File: src/rtl/periph_ctrl_multi_timer.sv
// Memory-mapped peripheral block: LED/digital output registers, free-running
// SYSTICK, NUM_TIMERS reload timers with one-shot mode and W1C interrupt flags.
module periph_ctrl_multi_timer #(
  parameter int          NUM_TIMERS  = 2,
  parameter int          TIMER_WIDTH = 32,
  parameter int          LED_WIDTH   = 8,
  parameter int          DIGI_WIDTH  = 12,
  parameter logic [31:0] BASE_ADDR   = 32'h4000_0000
) (
  input  logic                  clk,
  input  logic                  reset,
  input  logic [31:0]           Address,
  input  logic [31:0]           Write_Data,
  input  logic                  PeripheralControl_Read,
  input  logic                  PeripheralControl_Write,
  output logic [31:0]           Read_Data,
  output logic [LED_WIDTH-1:0]  led,
  output logic [DIGI_WIDTH-1:0] digital,
  output logic                  irq,
  output logic [NUM_TIMERS-1:0] irq_vec
);

  // Window size in 32-bit words: four global registers, four reserved words,
  // then four words per timer channel.
  localparam int WIN_WORDS = 8 + 4 * NUM_TIMERS;

  localparam logic [29:0] W_LED     = 30'd0;
  localparam logic [29:0] W_DIGI    = 30'd1;
  localparam logic [29:0] W_SYSTICK = 30'd2;
  localparam logic [29:0] W_IRQST   = 30'd3;

  localparam logic [1:0] F_TH   = 2'd0;
  localparam logic [1:0] F_TL   = 2'd1;
  localparam logic [1:0] F_TCON = 2'd2;

  logic [29:0]           woff;
  logic                  hit;
  logic                  wr_en;
  logic [NUM_TIMERS-1:0] tsel;
  logic [NUM_TIMERS-1:0] ovf;

  logic [LED_WIDTH-1:0]   led_q, led_d;
  logic [DIGI_WIDTH-1:0]  digi_q, digi_d;
  logic [31:0]            systick_q, systick_d;
  logic [TIMER_WIDTH-1:0] th_q [NUM_TIMERS];
  logic [TIMER_WIDTH-1:0] th_d [NUM_TIMERS];
  logic [TIMER_WIDTH-1:0] tl_q [NUM_TIMERS];
  logic [TIMER_WIDTH-1:0] tl_d [NUM_TIMERS];
  logic [NUM_TIMERS-1:0]  en_q, en_d;
  logic [NUM_TIMERS-1:0]  ie_q, ie_d;
  logic [NUM_TIMERS-1:0]  flag_q, flag_d;
  logic [NUM_TIMERS-1:0]  os_q, os_d;

  // Addresses below BASE_ADDR wrap to huge word offsets and fall out of range.
  assign woff  = Address[31:2] - BASE_ADDR[31:2];
  assign hit   = (Address[1:0] == 2'b00) && (woff < 30'(WIN_WORDS));
  assign wr_en = PeripheralControl_Write && hit;

  always_comb begin
    for (int k = 0; k < NUM_TIMERS; k++) begin
      tsel[k] = (woff[29:2] == 28'(2 + k));
      ovf[k]  = en_q[k] && (tl_q[k] == '1);
    end
  end

  // NOTE: every next-state signal gets its hold value first, so no path through
  // this block leaves a variable unassigned and no latch is inferred.
  always_comb begin
    led_d     = led_q;
    digi_d    = digi_q;
    systick_d = systick_q + 32'd1;
    en_d      = en_q;
    ie_d      = ie_q;
    flag_d    = flag_q;
    os_d      = os_q;

    if (wr_en && woff == W_LED)  led_d  = Write_Data[LED_WIDTH-1:0];
    if (wr_en && woff == W_DIGI) digi_d = Write_Data[DIGI_WIDTH-1:0];

    for (int k = 0; k < NUM_TIMERS; k++) begin
      th_d[k] = th_q[k];
      tl_d[k] = tl_q[k];

      // Counting first; a bus write below overrides it in the same cycle.
      if (en_q[k]) tl_d[k] = ovf[k] ? th_q[k] : tl_q[k] + TIMER_WIDTH'(1);
      if (ovf[k] && os_q[k]) en_d[k] = 1'b0;

      if (wr_en && tsel[k]) begin
        case (woff[1:0])
          F_TH: th_d[k] = Write_Data[TIMER_WIDTH-1:0];
          F_TL: tl_d[k] = Write_Data[TIMER_WIDTH-1:0];
          F_TCON: begin
            en_d[k] = Write_Data[0];
            ie_d[k] = Write_Data[1];
            os_d[k] = Write_Data[3];
            if (Write_Data[2]) flag_d[k] = 1'b0;
          end
          default: ;
        endcase
      end

      if (wr_en && woff == W_IRQST && Write_Data[k]) flag_d[k] = 1'b0;
      // An overflow in the same cycle as a clear must not be lost.
      if (ovf[k] && ie_q[k]) flag_d[k] = 1'b1;
    end
  end

  // NOTE: the timer register arrays are ordinary flops and are cleared on reset
  // like any other state; a running timer must not survive a reset.
  always_ff @(posedge clk) begin
    if (reset) begin
      led_q     <= '0;
      digi_q    <= '0;
      systick_q <= '0;
      en_q      <= '0;
      ie_q      <= '0;
      flag_q    <= '0;
      os_q      <= '0;
      for (int k = 0; k < NUM_TIMERS; k++) begin
        th_q[k] <= '0;
        tl_q[k] <= '0;
      end
    end else begin
      // NOTE: non-blocking so every flop samples the pre-edge values.
      led_q     <= led_d;
      digi_q    <= digi_d;
      systick_q <= systick_d;
      en_q      <= en_d;
      ie_q      <= ie_d;
      flag_q    <= flag_d;
      os_q      <= os_d;
      th_q      <= th_d;
      tl_q      <= tl_d;
    end
  end

  always_comb begin
    Read_Data = '0;
    if (PeripheralControl_Read && hit) begin
      case (woff)
        W_LED:     Read_Data = 32'(led_q);
        W_DIGI:    Read_Data = 32'(digi_q);
        W_SYSTICK: Read_Data = systick_q;
        W_IRQST:   Read_Data = 32'(flag_q);
        default: begin
          for (int k = 0; k < NUM_TIMERS; k++) begin
            if (tsel[k]) begin
              case (woff[1:0])
                F_TH:    Read_Data = 32'(th_q[k]);
                F_TL:    Read_Data = 32'(tl_q[k]);
                F_TCON:  Read_Data = {28'd0, os_q[k], flag_q[k], ie_q[k], en_q[k]};
                default: Read_Data = '0;
              endcase
            end
          end
        end
      endcase
    end
  end

  assign led     = led_q;
  assign digital = digi_q;
  assign irq_vec = flag_q;
  assign irq     = |flag_q;

endmodule
File: config.mk
export PLATFORM = ihp-sg13g2
export DESIGN_NAME = periph_ctrl_multi_timer
export DESIGN_NICKNAME = d
export VERILOG_FILES = /design/src/rtl/periph_ctrl_multi_timer.sv
export SDC_FILE = /design/constraint.sdc
export NUM_CORES = 1
export LEC_CHECK = 0
export BUFFER_PORTS_ARGS = -buffer_cell sg13g2_buf_4
export CORE_MARGIN = 20
export CORE_UTILIZATION = 41
export CTS_BUF_LIST = sg13g2_buf_8 sg13g2_buf_16
export CTS_CLUSTER_DIAMETER = 40
export CTS_CLUSTER_SIZE = 7
export DETAILED_ROUTE_END_ITERATION = 16
export PLACE_DENSITY = 0.68
export SLEW_MARGIN = 20
export SYNTH_ARGS = -nofsm -noshare
export SYNTH_HDL_FRONTEND = slang
export SYNTH_SLANG_ARGS = --single-unit
File: constraint.sdc
create_clock -name clk -period 2.7 [get_ports clk]
set_input_delay 0.405 -clock clk [delete_from_list [all_inputs] [get_ports clk]]
set_output_delay 0.405 -clock clk [all_outputs]
set_load 0.05 [all_outputs]
# After elaboration in Yosys (flattened, before gate mapping)
# Index checks and enable logic that the tools add are counted.
[word_totals]
ff_bits = 188
input_bits = 68
word_cells = 88
[op_classes]
addsub = 4
order_cmp = 1
n_eq_ne = 9
mux = 28
n_reduce_logical = 32
[ops]
columns = ["operator", "count"]
rows = [
  ["32-bit two-way mux", 11],
  ["32-bit one-hot mux with 3 select lines", 2],
  ["32-bit one-hot mux with 4 select lines", 1],
  ["32-bit by 1-bit adder with 32-bit output, second input constant", 3],
  ["32-bit equality test, second input constant", 2],
  ["30-bit by 2-bit equality test with 1-bit output, second input constant", 2],
  ["28-bit by 2-bit equality test with 1-bit output, second input constant", 2],
  ["30-bit by 1-bit equality test with 1-bit output, second input constant", 1],
  ["30-bit zero test", 1],
  ["30-bit by 5-bit < comparator with 1-bit output, second input constant", 1],
  ["30-bit by 29-bit subtractor with 30-bit output, second input constant", 1],
  ["3-bit nonzero test", 6],
  ["1-bit logical AND", 16],
  ["1-bit two-way mux", 14],
  ["2-bit AND reduction", 4],
  ["3-bit AND reduction", 2],
  ["2-bit zero test", 2],
  ["2-bit by 1-bit equality test with 1-bit output, second input constant", 1],
  ["2-bit equality test, second input constant", 1],
  ["2-bit OR reduction", 1],
]

# Depth between registers and ports, before layout
# Gate-level depths: netlist of the first run.
[logic_depth]
depth_word = 8
depth_mapped = 10
mapped_depth_nobuf = 6

# Least setup slack after synthesis of the first run
# Ideal clock, no wire load.
[synth_path]
kind = "input-to-output"
from = "in Address[19]"
to = "out Read_Data[30]"
t_arrival_ns = 1.698
t_required_ns = 2.295
path_slack_ns = 0.597
stages = 8
n_path_buf = 2
path_cell_list = "nor4_2 -> nand4_1 -> or2_2 -> nor3_1 -> buf_2 -> buf_1 -> a22oi_1 -> nor2_1"
[synth_via]
elab_chain_len = 6
[synth_lines]
columns = ["item", "line_no", "source"]
rows = [
  ["start: declaration", "12", "input logic [31:0] Address,"],
  ["30-bit by 29-bit subtractor with 30-bit output *", "55", "assign woff = Address[31:2] - BASE_ADDR[31:2];"],
  ["parallel branches: the longest is 4 deep, another holds 30-bit by 5-bit < comparator with 1-bit output", "--", ""],
  ["32-bit two-way mux *", "139", "if (PeripheralControl_Read && hit) begin"],
  ["end: declaration", "16", "output logic [31:0] Read_Data,"],
]
# Every way passes the cells marked *.

# Final worst setup path of the first run
[layout_path]
from = "in Address[16]"
to = "out Read_Data[13]"
# The elaborated chain is that of the path after synthesis.

==> results.md, run 1 <==
| Result | Reported |
|:---|:---|
| Path category of the worst min-delay check | in -> reg |
| Clock Skew | 0.00569 ns |
| Violations in the final reports | max-fanout violations |
| Worst EP required | 2.30 ns |
| Compound-Gate Fraction of Synth Area | 13.3% |
| CTS tree | built |
| Wire length reported by the detailed router | 53600 um |
| Number of antenna violations at the first check in global routing | 0 |
| Average wire length per cell after detail routing | 31.1 um |
| DR pass1 iterations | 5 |
| Worst-case clock buffer depth | 3 |
| Leading area contributor after synthesis | sg13g2_dfrbpq_1 |
| Setup Viol. Count Final | 0 |
| Number of clock sinks seen by CTS | 188 |
| Worst hold slack across all endpoints | 0.215 ns |
| Leak Pwr | 1780 nW |
| Ratio of cells with drive above 1 in the final layout | 14.9% |
| Inserted Clock Buffers | 49 |
| Overall die height | 270 um |
| Cell area after synthesis | 21600 um^2 |
| Worst supply voltage drop on vdd | 0.00841 V |
| Ports | 123 |
| Area of the core region | 52000 um^2 |
| Setup fix buffers added after clock tree synthesis | 0 |
| Synth warnings | 1 |
| Pins over their fanout limit | 1 |
| Worst-path cell chain | buf_4, nor4_2, nand4_1, or2_2, nor3_1, buf_1, buf_1, a22oi_1, nor2_1, buf_4 |
| Clock network latency to the later pin of the worst-skew pair | 0.37 ns |
| R2r startpoint | tl_q[11]$_SDFF_PP0_ |
| Normalized max-slew margin | 76.2% |
| Cell types with the largest area share after synthesis | sg13g2_dfrbpq_1 (43%), sg13g2_nand2_1 (6.9%), sg13g2_mux4_1 (5.3%), sg13g2_a21oi_1 (5.0%), sg13g2_nor2_1 (3.9%) |
| Kind of critical path | in -> out |
| Unrepaired setup endpoints after global routing | false |
| Remaining global-route overflow | 0 |
| Slew Limit Fails | 0 |
| Largest net degree at the start of global routing | 17 |
| Unique masters post-synth | 36 |
| Power density over the cells | 259 nW/um^2 |
| Hold_sp | Write_Data[17] |
| Portion of the post-synthesis area used by sequential elements | 42.6% |
| Vias per Instance | 6.34 |
| Total Nets Final | 1788 |
| Synthesized area per cell | 15.8 um^2 |
| Port bufs | 122 |
| DRC violation count after routing | 0 |
| Number of well taps | 0 |
| Max Cap Viol | 0 |
| Number of inserted filler cells in the final layout | 2959 |
| Floorplan die width | 270 um |
| Basic-gate share of the synthesized area counting and, or, nand and nor cells | 26.2% |
| Mux cell area share after synthesis | 6.79% |
| First-pass GRT wire length | 80000 um |
| Number of standard cells after synthesis | 1373 |
| Growth of design area from synthesis to finish | 19.5% |
| Detailed-placement wirelength estimate | 42200 um |
| Timing-limited maximum frequency | 406 MHz |
| Final-report hold violation count | 0 |
| CTS root buf | sg13g2_buf_8 |
| XOR/XNOR Fraction of Synth Area | 3.89% |
| Cell depth of the worst setup path | 10 |
| Slew of the pin with the lowest slew margin | 0.597 ns |
| Clock slew seen by the registers of the worst setup and hold paths | 0.03 ns |
| Crit path launch | Address[16] |
| Buf+Inv Stages, Crit Path | 4 |
| Crit path max-delay cell type | sg13g2_nand4_1 |
| Antenna fix cells | 0 |
| Detail Route Antenna Nets | 0 |
| Time the worst path needs with I/O delays and setup | 2.46 ns |
| Synthesized flop and latch total | 188 |
| Largest family of logic cells by synthesized area | simple AND/OR/NAND/NOR gates |
| Initial core utilization | 41.6% |
| Standard-cell rows | 60 |
| Stage delay of the slowest cell on the critical path | 0.34 ns |
| Post-CTS sizing | 0 |
| Top fanout value on the critical path | 8 |
| Gr usage total | 9.54% |
| Floorplan die area | 72800 um^2 |
| CP arrival | 2.06 ns |
| Placer's final routability congestion estimate | 0.508 |
| Clock H-tree levels | 5 |
| Final cycle utilization of the critical path | 91.2% |
| Via count of the first global-routing pass | 10938 |
| Run status | finished, violations left |
| Startpoint types | primary input |
| Area share of the largest cell type after synthesis | 42.6% |
| Worst hold path stage count | 3 |
| Post-CTS Hold Fix Bufs | 0 |
| Endpoint class of the critical path | output port |
| Via count | 10926 |
| Worst reg-to-reg path cell count | 7 |
| Dominant delay contributor by cell family on the critical path | simple AND/OR/NAND/NOR gates |
| Initial detailed-routing violation count | 607 |
| Final sum of negative setup slack | 0 ns |
==> flip-flops by register name, summed over array words and instances (netlist names) <==
name / cells
digital: 12
en_q: 2
ie_q: 2
irq_vec: 2
led: 8
os_q: 2
systick_q: 32
th_q: 64
tl_q: 64
==> routing by layer <==
layer,wire length (um),vias up,track usage (%),part of all wire (%)
Metal5,10,-,0,0.019
Metal1,-,5476,-,-
Metal2,25900,5070,22.2,48
Metal4,2360,2,0.208,4.4
Metal3,25300,378,16.3,47
==> per-stage QoR <==
stage               std cells  power [W]  cell area (um^2)  util, %  setup WS, ns
global route             1722    0.00686             25900     49.7        0.0974
finish                   1722    0.00671             25900     49.7         0.238
floorplan                1560    0.00397             23000        -         0.597
CTS                      1722    0.00672             25900     49.7         0.271
detailed placement       1669    0.00407             24400     46.8         0.273
global placement         1669    0.00407             24400     46.8         0.340
==> worst register-to-register path, stage delays in order, from the launching register on <==
cell             delay [ns]
sg13g2_dfrbpq_1        0.26
sg13g2_nand4_1         0.34
sg13g2_or3_1           0.27
sg13g2_nor4_1          0.50
sg13g2_buf_2           0.29
sg13g2_a21oi_1         0.10
sg13g2_a221oi_1        0.15
sg13g2_nand2b_1        0.09
==> cell usage after synthesis <==
library cell,number
sg13g2_nand2_1,207
sg13g2_dfrbpq_1,188
sg13g2_a21oi_1,119
sg13g2_nor2_1,117
sg13g2_buf_1,86
sg13g2_nand3_1,64
sg13g2_a22oi_1,50
sg13g2_nand4_1,45
sg13g2_buf_2,39
sg13g2_o21ai_1,37
sg13g2_and2_1,31
sg13g2_xor2_1,31
sg13g2_a21oi_2,30
sg13g2_mux4_1,30
sg13g2_nand2_2,30
sg13g2_nor3_1,29
sg13g2_xnor2_1,27
sg13g2_a221oi_1,25
sg13g2_inv_1,23
sg13g2_mux2_1,18
sg13g2_nor2b_1,17
sg13g2_or3_1,17
sg13g2_buf_8,14
sg13g2_nand2b_1,14
sg13g2_or2_1,14
sg13g2_and3_1,11
sg13g2_and4_1,11
sg13g2_nor4_1,11
sg13g2_a21o_1,9
sg13g2_nor4_2,9
sg13g2_buf_4,8
sg13g2_or4_1,5
sg13g2_nor3_2,4
sg13g2_dlygate4sd2_1,1
sg13g2_or2_2,1
sg13g2_tiehi,1
==> layout by cell type (no fill, tap or decap), types with 25 or more instances in the layout <==
master           count
sg13g2_a21oi_1     119
sg13g2_a21oi_2      30
sg13g2_a221oi_1     25
sg13g2_a22oi_1      50
sg13g2_and2_1       31
sg13g2_buf_1       124
sg13g2_buf_4       125
sg13g2_buf_8        33
sg13g2_dfrbpq_1    188
sg13g2_inv_1        27
sg13g2_mux4_1       30
sg13g2_nand2_1     207
sg13g2_nand2_2      30
sg13g2_nand3_1      64
sg13g2_nand4_1      45
sg13g2_nor2_1      117
sg13g2_nor3_1       29
sg13g2_o21ai_1      37
sg13g2_tiehi       188
sg13g2_xnor2_1      27
sg13g2_xor2_1       31
==> area by class of cell <==
cell class              instances  area (um^2)  area share (%)
flip-flops and latches        188         9210            35.6
multi-input cells            1013        10900            42.0
inverters                      23          125           0.484
tie cells                     188         1360            5.27
clock inverters                 4         21.8          0.0841
clock buffers                  49         1500            5.81
repair buffers                257         2790            10.8
==> cell families (layout without fill, tap and decap cells) <==
| kind of cell | Yosys count | count (layout) |
|---|---|---|
| AND/OR/NAND/NOR | 637 | 637 |
| AO/OA/AOI/OAI | 270 | 270 |
| flip-flops | 188 | 188 |
| buffers and inverters | 171 | 333 |
| XOR/XNOR | 58 | 58 |
| multiplexers | 48 | 48 |
| other | 1 | 188 |
==> power breakdown <==
part / internal [W] / switching (W)
clock network: 0.00176 / 0.000908
logic: 0.000115 / 0.000146
registers: 0.00377 / 0.00000334
==> path summary, 6_finish.rpt <==
kind                                              end  slack, ns
worst max-delay path                    Read_Data[13]       0.24
worst max register to register    tl_q[29]$_SDFF_PP0_       0.58
worst min-delay path            th_q[49]$_SDFFE_PP0P_       0.22
worst min register to register  th_q[28]$_SDFFE_PP0P_       0.31
(Power assumes the default switching activity.)
==> inputs of run 2 (changes only) <==
Settings changed: GPL_TIMING_DRIVEN from default to 0, PLACE_DENSITY 0.68 to 0.71.
Clock period 2.7 ns to 2.1 ns, I/O delays scaled along.
==> run 2 against run 1 <==
The flow still finishes with violations (max-fanout violations); non-clock buffer count is 99 higher; setup slack worse by 0.19 ns; cell area is 6.7% higher; sequential share of layout area is 2.2 points lower; routed wire length is 18% higher; clock power is 29% higher; die area stayed put; critical endpoint is now tl_q[4]$_SDFF_PP0_.
==> results.md, run 2 (synthesized netlist as in run 1, its figures left out) <==
| Result | Reported |
|:---|:---|
| Clock network latency to the later pin of the worst-skew pair | 0.39 ns |
| Setup slack, reg-to-reg | 0.05 ns |
| Via count | 12096 |
| Growth of design area from synthesis to finish | 27.6% |
| Worst reg-to-reg path cell count | 13 |
| Area of the core region | 52000 um^2 |
| Number of clock sinks seen by CTS | 188 |
| Inserted Clock Buffers | 49 |
| R2r startpoint | tl_q[10]$_SDFF_PP0_ |
| Slew Limit Fails | 0 |
| Normalized max-slew margin | 78.1% |
| Timing-limited maximum frequency | 488 MHz |
| Number of antenna violations at the first check in global routing | 0 |
| Worst-case clock buffer depth | 3 |
| Leak Pwr | 1700 nW |
| Post-CTS Hold Fix Bufs | 0 |
| Slew of the pin with the lowest slew margin | 0.550 ns |
| Remaining global-route overflow | 0 |
| Wire length reported by the detailed router | 63300 um |
| Total Nets Final | 1887 |
| WL Metal2 | 29900 um |
| Initial detailed-routing violation count | 922 |
| Instance area after placement | 25200 um^2 |
| Floorplan die area | 72800 um^2 |
| Crit path launch | tl_q[10]$_SDFF_PP0_ |
| Vias per Instance | 6.64 |
| Kind of critical path | reg -> reg |
| Setup Viol. Count Final | 0 |
| Clock H-tree levels | 5 |
| Gr usage total | 11.3% |
| Detail Route Antenna Nets | 0 |
| DR pass1 iterations | 5 |
| Ports | 123 |
| Routed Metal4 length | 4930 um |
| Standard-cell rows | 60 |
| Path category of the worst min-delay check | in -> reg |
| Pins over their fanout limit | 1 |
| CTS tree | built |
| Time the worst path needs with I/O delays and setup | 2.05 ns |
| First-pass GRT wire length | 92600 um |
| Worst EP required | 2.33 ns |
| Power density over the cells | 315 nW/um^2 |
| Post-route design area | 27600 um^2 |
| Run status | finished, violations left |
| Worst supply voltage drop on vdd | 0.00773 V |
| Violations in the final reports | max-fanout violations |
| Regs by FF count | th_q: 64 flops, tl_q: 64 flops, systick_q: 32 flops |
| CTS root buf | sg13g2_buf_8 |
| Top fanout value on the critical path | 8 |
| CP arrival | 2.28 ns |
| Antenna fix cells | 0 |
| Floorplan die width | 270 um |
| Port bufs | 110 |
| Hold_sp | Write_Data[26] |
| Leading cell type in the layout, fill and taps excluded | sg13g2_nand2_1 |
| Overall die height | 270 um |
| Amount of wire on Metal3 after detailed routing | 28100 um |
| Placer's final routability congestion estimate | 0.511 |
| Core Util, Final | 53.1% |
| End point of the critical path | tl_q[4]$_SDFF_PP0_ |
| Reg-to-reg critical path endpoint | tl_q[4]$_SDFF_PP0_ |
| Detailed-placement wirelength estimate | 50500 um |
| Startpoint types | flop |
| Setup slack after placement | -0.504 ns |
| Initial core utilization | 41.6% |
| Via count of the first global-routing pass | 11785 |
| Clock slew seen by the registers of the worst setup and hold paths | 0.03 ns |
| Ratio of cells with drive above 1 in the final layout | 20.3% |
| Final cycle utilization of the critical path | 97.5% |
| DRC violation count after routing | 0 |
| Endpoint class of the critical path | flop |
| Number of well taps | 0 |
| Fin worst setup slack | 0.0515 ns |
| Clock Skew | 0.0199 ns |
| Average wire length per cell after detail routing | 34.8 um |
| Final-report hold violation count | 0 |
| Commonest cells after routing, fill and taps aside | sg13g2_nand2_1 (207), sg13g2_dfrbpq_1 (188), sg13g2_tiehi (188), sg13g2_buf_1 (142), sg13g2_a21oi_1 (119) |
| Max Cap Viol | 0 |
| Largest net degree at the start of global routing | 17 |
| Final sum of negative setup slack | 0 ns |
[run 2: cell count changes in the layout (fill, tap and decap cells not counted), sizes merged]
cell         change
buf             +98
dlygate4sd2      +1
[run 2: critical path, cell delays in order, from the launching register on]
cell	delay, ns
sg13g2_dfrbpq_1	0.17
sg13g2_buf_4	0.08
sg13g2_buf_2	0.12
sg13g2_nand4_1	0.21
sg13g2_buf_2	0.15
sg13g2_or3_1	0.15
sg13g2_buf_1	0.10
sg13g2_nor4_1	0.14
sg13g2_buf_2	0.12
sg13g2_buf_4	0.14
sg13g2_buf_4	0.14
sg13g2_buf_4	0.15
sg13g2_a221oi_1	0.11
sg13g2_nor3_1	0.13
[run 2: area by class of cell]
type	instances	area, um^2
clock inverters	4	21.8
flip-flops and latches	188	9210
plain buffers	144	1500
fillers	2897	24400
tie cells	188	1360
clock buffers	49	1500
inverters	23	125
repair buffers	212	2900
multi-input cells	1013	11000
[run 2: what timing repair did]
| item | CTS | global route |
|---|---|---|
| pin swaps | 6 | 20 |
| setup buffers | 6 | 8 |
| resized for setup | 72 | 65 |
| endpoints found under the setup margin | 75 | 51 |
[run 2: routing by layer]
| layer | vias to the layer above | GRT usage [%] | part of all wire, % |
|---|---|---|---|
| Metal2 | 5700 | 27.7 | 47 |
| Metal5 | - | 0.142 | 0.64 |
| Metal4 | 28 | 0.754 | 7.8 |
| Metal3 | 671 | 17.9 | 44 |
| Metal1 | 5697 | - | - |
[run 2: report_power, final]
part	switching [W]	internal [W]
clock	0.00118	0.00227
sequential	0.00000351	0.00485
combinational	0.000224	0.000163
[run 2: how the worst min path moves through the flow]
stage,endpoint,slack [ns],cells past startpoint
after global routing,th_q[56]$_SDFFE_PP0P_,0.06,3
after CTS,th_q[58]$_SDFFE_PP0P_,0.09,3
after floorplan,irq_vec[0]$_SDFFE_PP0P_,0.28,2
final,th_q[58]$_SDFFE_PP0P_,0.11,3
after detailed placement,irq_vec[0]$_SDFFE_PP0P_,0.30,2
after global placement,th_q[20]$_SDFFE_PP0P_,0.29,2
[run 2: stage by stage]
step | std cells | power, W | hold slack (ns)
2_1_floorplan | 1560 | 0.00510 | 0.281
3_3_place_gp | 1670 | 0.00525 | 0.294
3_5_place_dp | 1758 | 0.00527 | 0.303
4_1_cts | 1815 | 0.00867 | 0.0919
5_1_grt | 1821 | 0.00887 | 0.0580
6_report | 1821 | 0.00870 | 0.107
==> inputs of run 3 (changes only) <==
Settings changed: CTS_BUF_LIST sg13g2_buf_8 sg13g2_buf_16 to sg13g2_buf_8.
==> run 3 against run 2 <==
The run still ends with max-fanout violations unresolved; non-clock buffer count is 6 higher; critical endpoint is now tl_q[5]$_SDFF_PP0_; highest routed layer unchanged; final cell count is 0.33% higher; core utilization decreased by 0.50 points; critical path depth unchanged; largest cell class unchanged; fmax up 1.6%; hold slack improved by 0.074 ns.
==> results.md, run 3 (synthesized netlist as in run 1, its figures left out) <==
| Result | Reported |
|:---|:---|
| Remaining global-route overflow | 0 |
| Final-report hold violation count | 0 |
| Setup slack after placement | -0.504 ns |
| Clock Skew | 0.00857 ns |
| Post-route design area | 27400 um^2 |
| Worst hold path stage count | 3 |
| Setup Viol. Count Final | 0 |
| Floorplan die width | 270 um |
| Antenna fix cells | 0 |
| Via count of the first global-routing pass | 11833 |
| Ratio of cells with drive above 1 in the final layout | 20.4% |
| Commonest cells after routing, fill and taps aside | sg13g2_nand2_1 (207), sg13g2_dfrbpq_1 (188), sg13g2_tiehi (188), sg13g2_buf_1 (145), sg13g2_a21oi_1 (119) |
| Port bufs | 110 |
| Clock H-tree levels | 5 |
| Regs by FF count | th_q: 64 flops, tl_q: 64 flops, systick_q: 32 flops |
| Clock slew seen by the registers of the worst setup and hold paths | 0.03 ns |
| First-pass GRT wire length | 92400 um |
| Average wire length per cell after detail routing | 34.6 um |
| Growth of design area from synthesis to finish | 26.4% |
| Slew Limit Fails | 0 |
| Setup slack, reg-to-reg | 0.08 ns |
| Floorplan die area | 72800 um^2 |
| Placer's final routability congestion estimate | 0.511 |
| Leading cell type in the layout, fill and taps excluded | sg13g2_nand2_1 |
| Slew of the pin with the lowest slew margin | 0.446 ns |
| Number of clock sinks seen by CTS | 188 |
| Pins over their fanout limit | 1 |
| Final sum of negative setup slack | 0 ns |
| Time the worst path needs with I/O delays and setup | 2.02 ns |
| Largest net degree at the start of global routing | 17 |
| Initial core utilization | 41.6% |
| Worst reg-to-reg path cell count | 13 |
| Violations in the final reports | max-fanout violations |
| Leak Pwr | 1700 nW |
| Post-placement cell count | 1758 |
| Cell Count, Final, Fillers Out | 1827 |
| Instance area after placement | 25200 um^2 |
| Hold_sp | Write_Data[24] |
| Number of antenna violations at the first check in global routing | 0 |
| Reg-to-reg critical path endpoint | tl_q[5]$_SDFF_PP0_ |
| Wire length reported by the detailed router | 63300 um |
| Detail Route Antenna Nets | 0 |
| Path category of the worst min-delay check | in -> reg |
| Worst EP required | 2.27 ns |
| DRC violation count after routing | 0 |
| Kind of critical path | reg -> reg |
| Vias per Instance | 6.52 |
| Gr usage total | 11.3% |
| CTS root buf | sg13g2_buf_8 |
| Max Cap Viol | 0 |
| Clock network latency to the later pin of the worst-skew pair | 0.32 ns |
| Power density over the cells | 294 nW/um^2 |
| Initial detailed-routing violation count | 964 |
| Overall die height | 270 um |
| Core Util, Final | 52.6% |
| Timing-limited maximum frequency | 496 MHz |
| Final cycle utilization of the critical path | 96.0% |
| Area of the core region | 52000 um^2 |
| Startpoint types | flop |
| Worst Hold End | th_q[56]$_SDFFE_PP0P_ |
| R2r startpoint | tl_q[10]$_SDFF_PP0_ |
| DR pass1 iterations | 5 |
| Number of well taps | 0 |
| Top fanout value on the critical path | 8 |
| Run status | finished, violations left |
| CTS tree | built |
| Total Nets Final | 1893 |
| Worst-case clock buffer depth | 3 |
| Ports | 123 |
| Standard-cell rows | 60 |
| Normalized max-slew margin | 82.2% |
| Number of inserted filler cells in the final layout | 2937 |
| Detailed-placement wirelength estimate | 50500 um |
| Unrepaired setup endpoints after global routing | true |
| Endpoint class of the critical path | flop |
| Via count | 11910 |
| Fin worst setup slack | 0.0841 ns |
| CP arrival | 2.19 ns |
| Inserted Clock Buffers | 49 |
| Worst supply voltage drop on vdd | 0.00769 V |
==> run 3: repair_timing <==
action                     4_1_cts  5_1_grt
setup buffers                    7       12
setup endpoints to repair       77       74
pin swaps                        6       17
resized for setup               67       75
hold buffers                     0        0
==> run 3: stage by stage <==
| stage | hold WS (ns) | total power (W) |
|---|---|---|
| after floorplan | 0.281 | 0.00510 |
| after global placement | 0.294 | 0.00525 |
| after detailed placement | 0.303 | 0.00527 |
| after CTS | 0.158 | 0.00802 |
| after global routing | 0.147 | 0.00821 |
| final | 0.181 | 0.00804 |
==> run 3: worst max-delay path by stage <==
stage                         from               endpoint  slack (ns)
6_report       tl_q[10]$_SDFF_PP0_     tl_q[5]$_SDFF_PP0_        0.08
5_1_grt                Address[29]          Read_Data[11]       -0.02
4_1_cts                Address[23]           Read_Data[4]      0.0003
3_5_place_dp           Address[19]  th_q[54]$_SDFFE_PP0P_       -0.50
3_3_place_gp           Address[19]          Read_Data[31]       -0.19
2_1_floorplan          Address[19]          Read_Data[30]        0.18
==> run 3: worst max-delay path: stages, from the launching register on <==
cell and delay (ns):
sg13g2_dfrbpq_1 0.17, sg13g2_buf_4 0.08, sg13g2_buf_2 0.12, sg13g2_nand4_1 0.19, sg13g2_buf_2 0.14, sg13g2_or3_1 0.15
sg13g2_buf_1 0.10, sg13g2_nor4_1 0.14, sg13g2_buf_2 0.12, sg13g2_buf_4 0.14, sg13g2_buf_4 0.14, sg13g2_buf_4 0.15
sg13g2_a221oi_1 0.10, sg13g2_nor3_1 0.13
==> run 3: cell type report <==
type,instances,area (um^2),share of cell area (%)
clock inverter,4,21.8,0.0796
timing repair buffer,217,2970,10.9
clock buffer,49,1160,4.22
buffer,145,1510,5.52
tie,188,1360,4.99
sequential,188,9210,33.7
inverter,23,125,0.458
multi-input combinational,1013,11000,40.2
==> run 3: metal layers <==
layer	global-route usage, %	part of all wire (%)	wire length, um	vias to the layer above
Metal1	-	-	-	5708
Metal2	27.4	47	29600	5541
Metal3	18.0	44	28000	631
Metal4	0.985	8.5	5400	30
Metal5	0.0519	0.49	310	-
==> run 3: report_power, final <==
group          switching, W  internal [W]  total (W)
clock network       0.00108       0.00172    0.00280
registers        0.00000348       0.00485    0.00486
logic              0.000223      0.000163   0.000386
total               0.00131       0.00673    0.00804
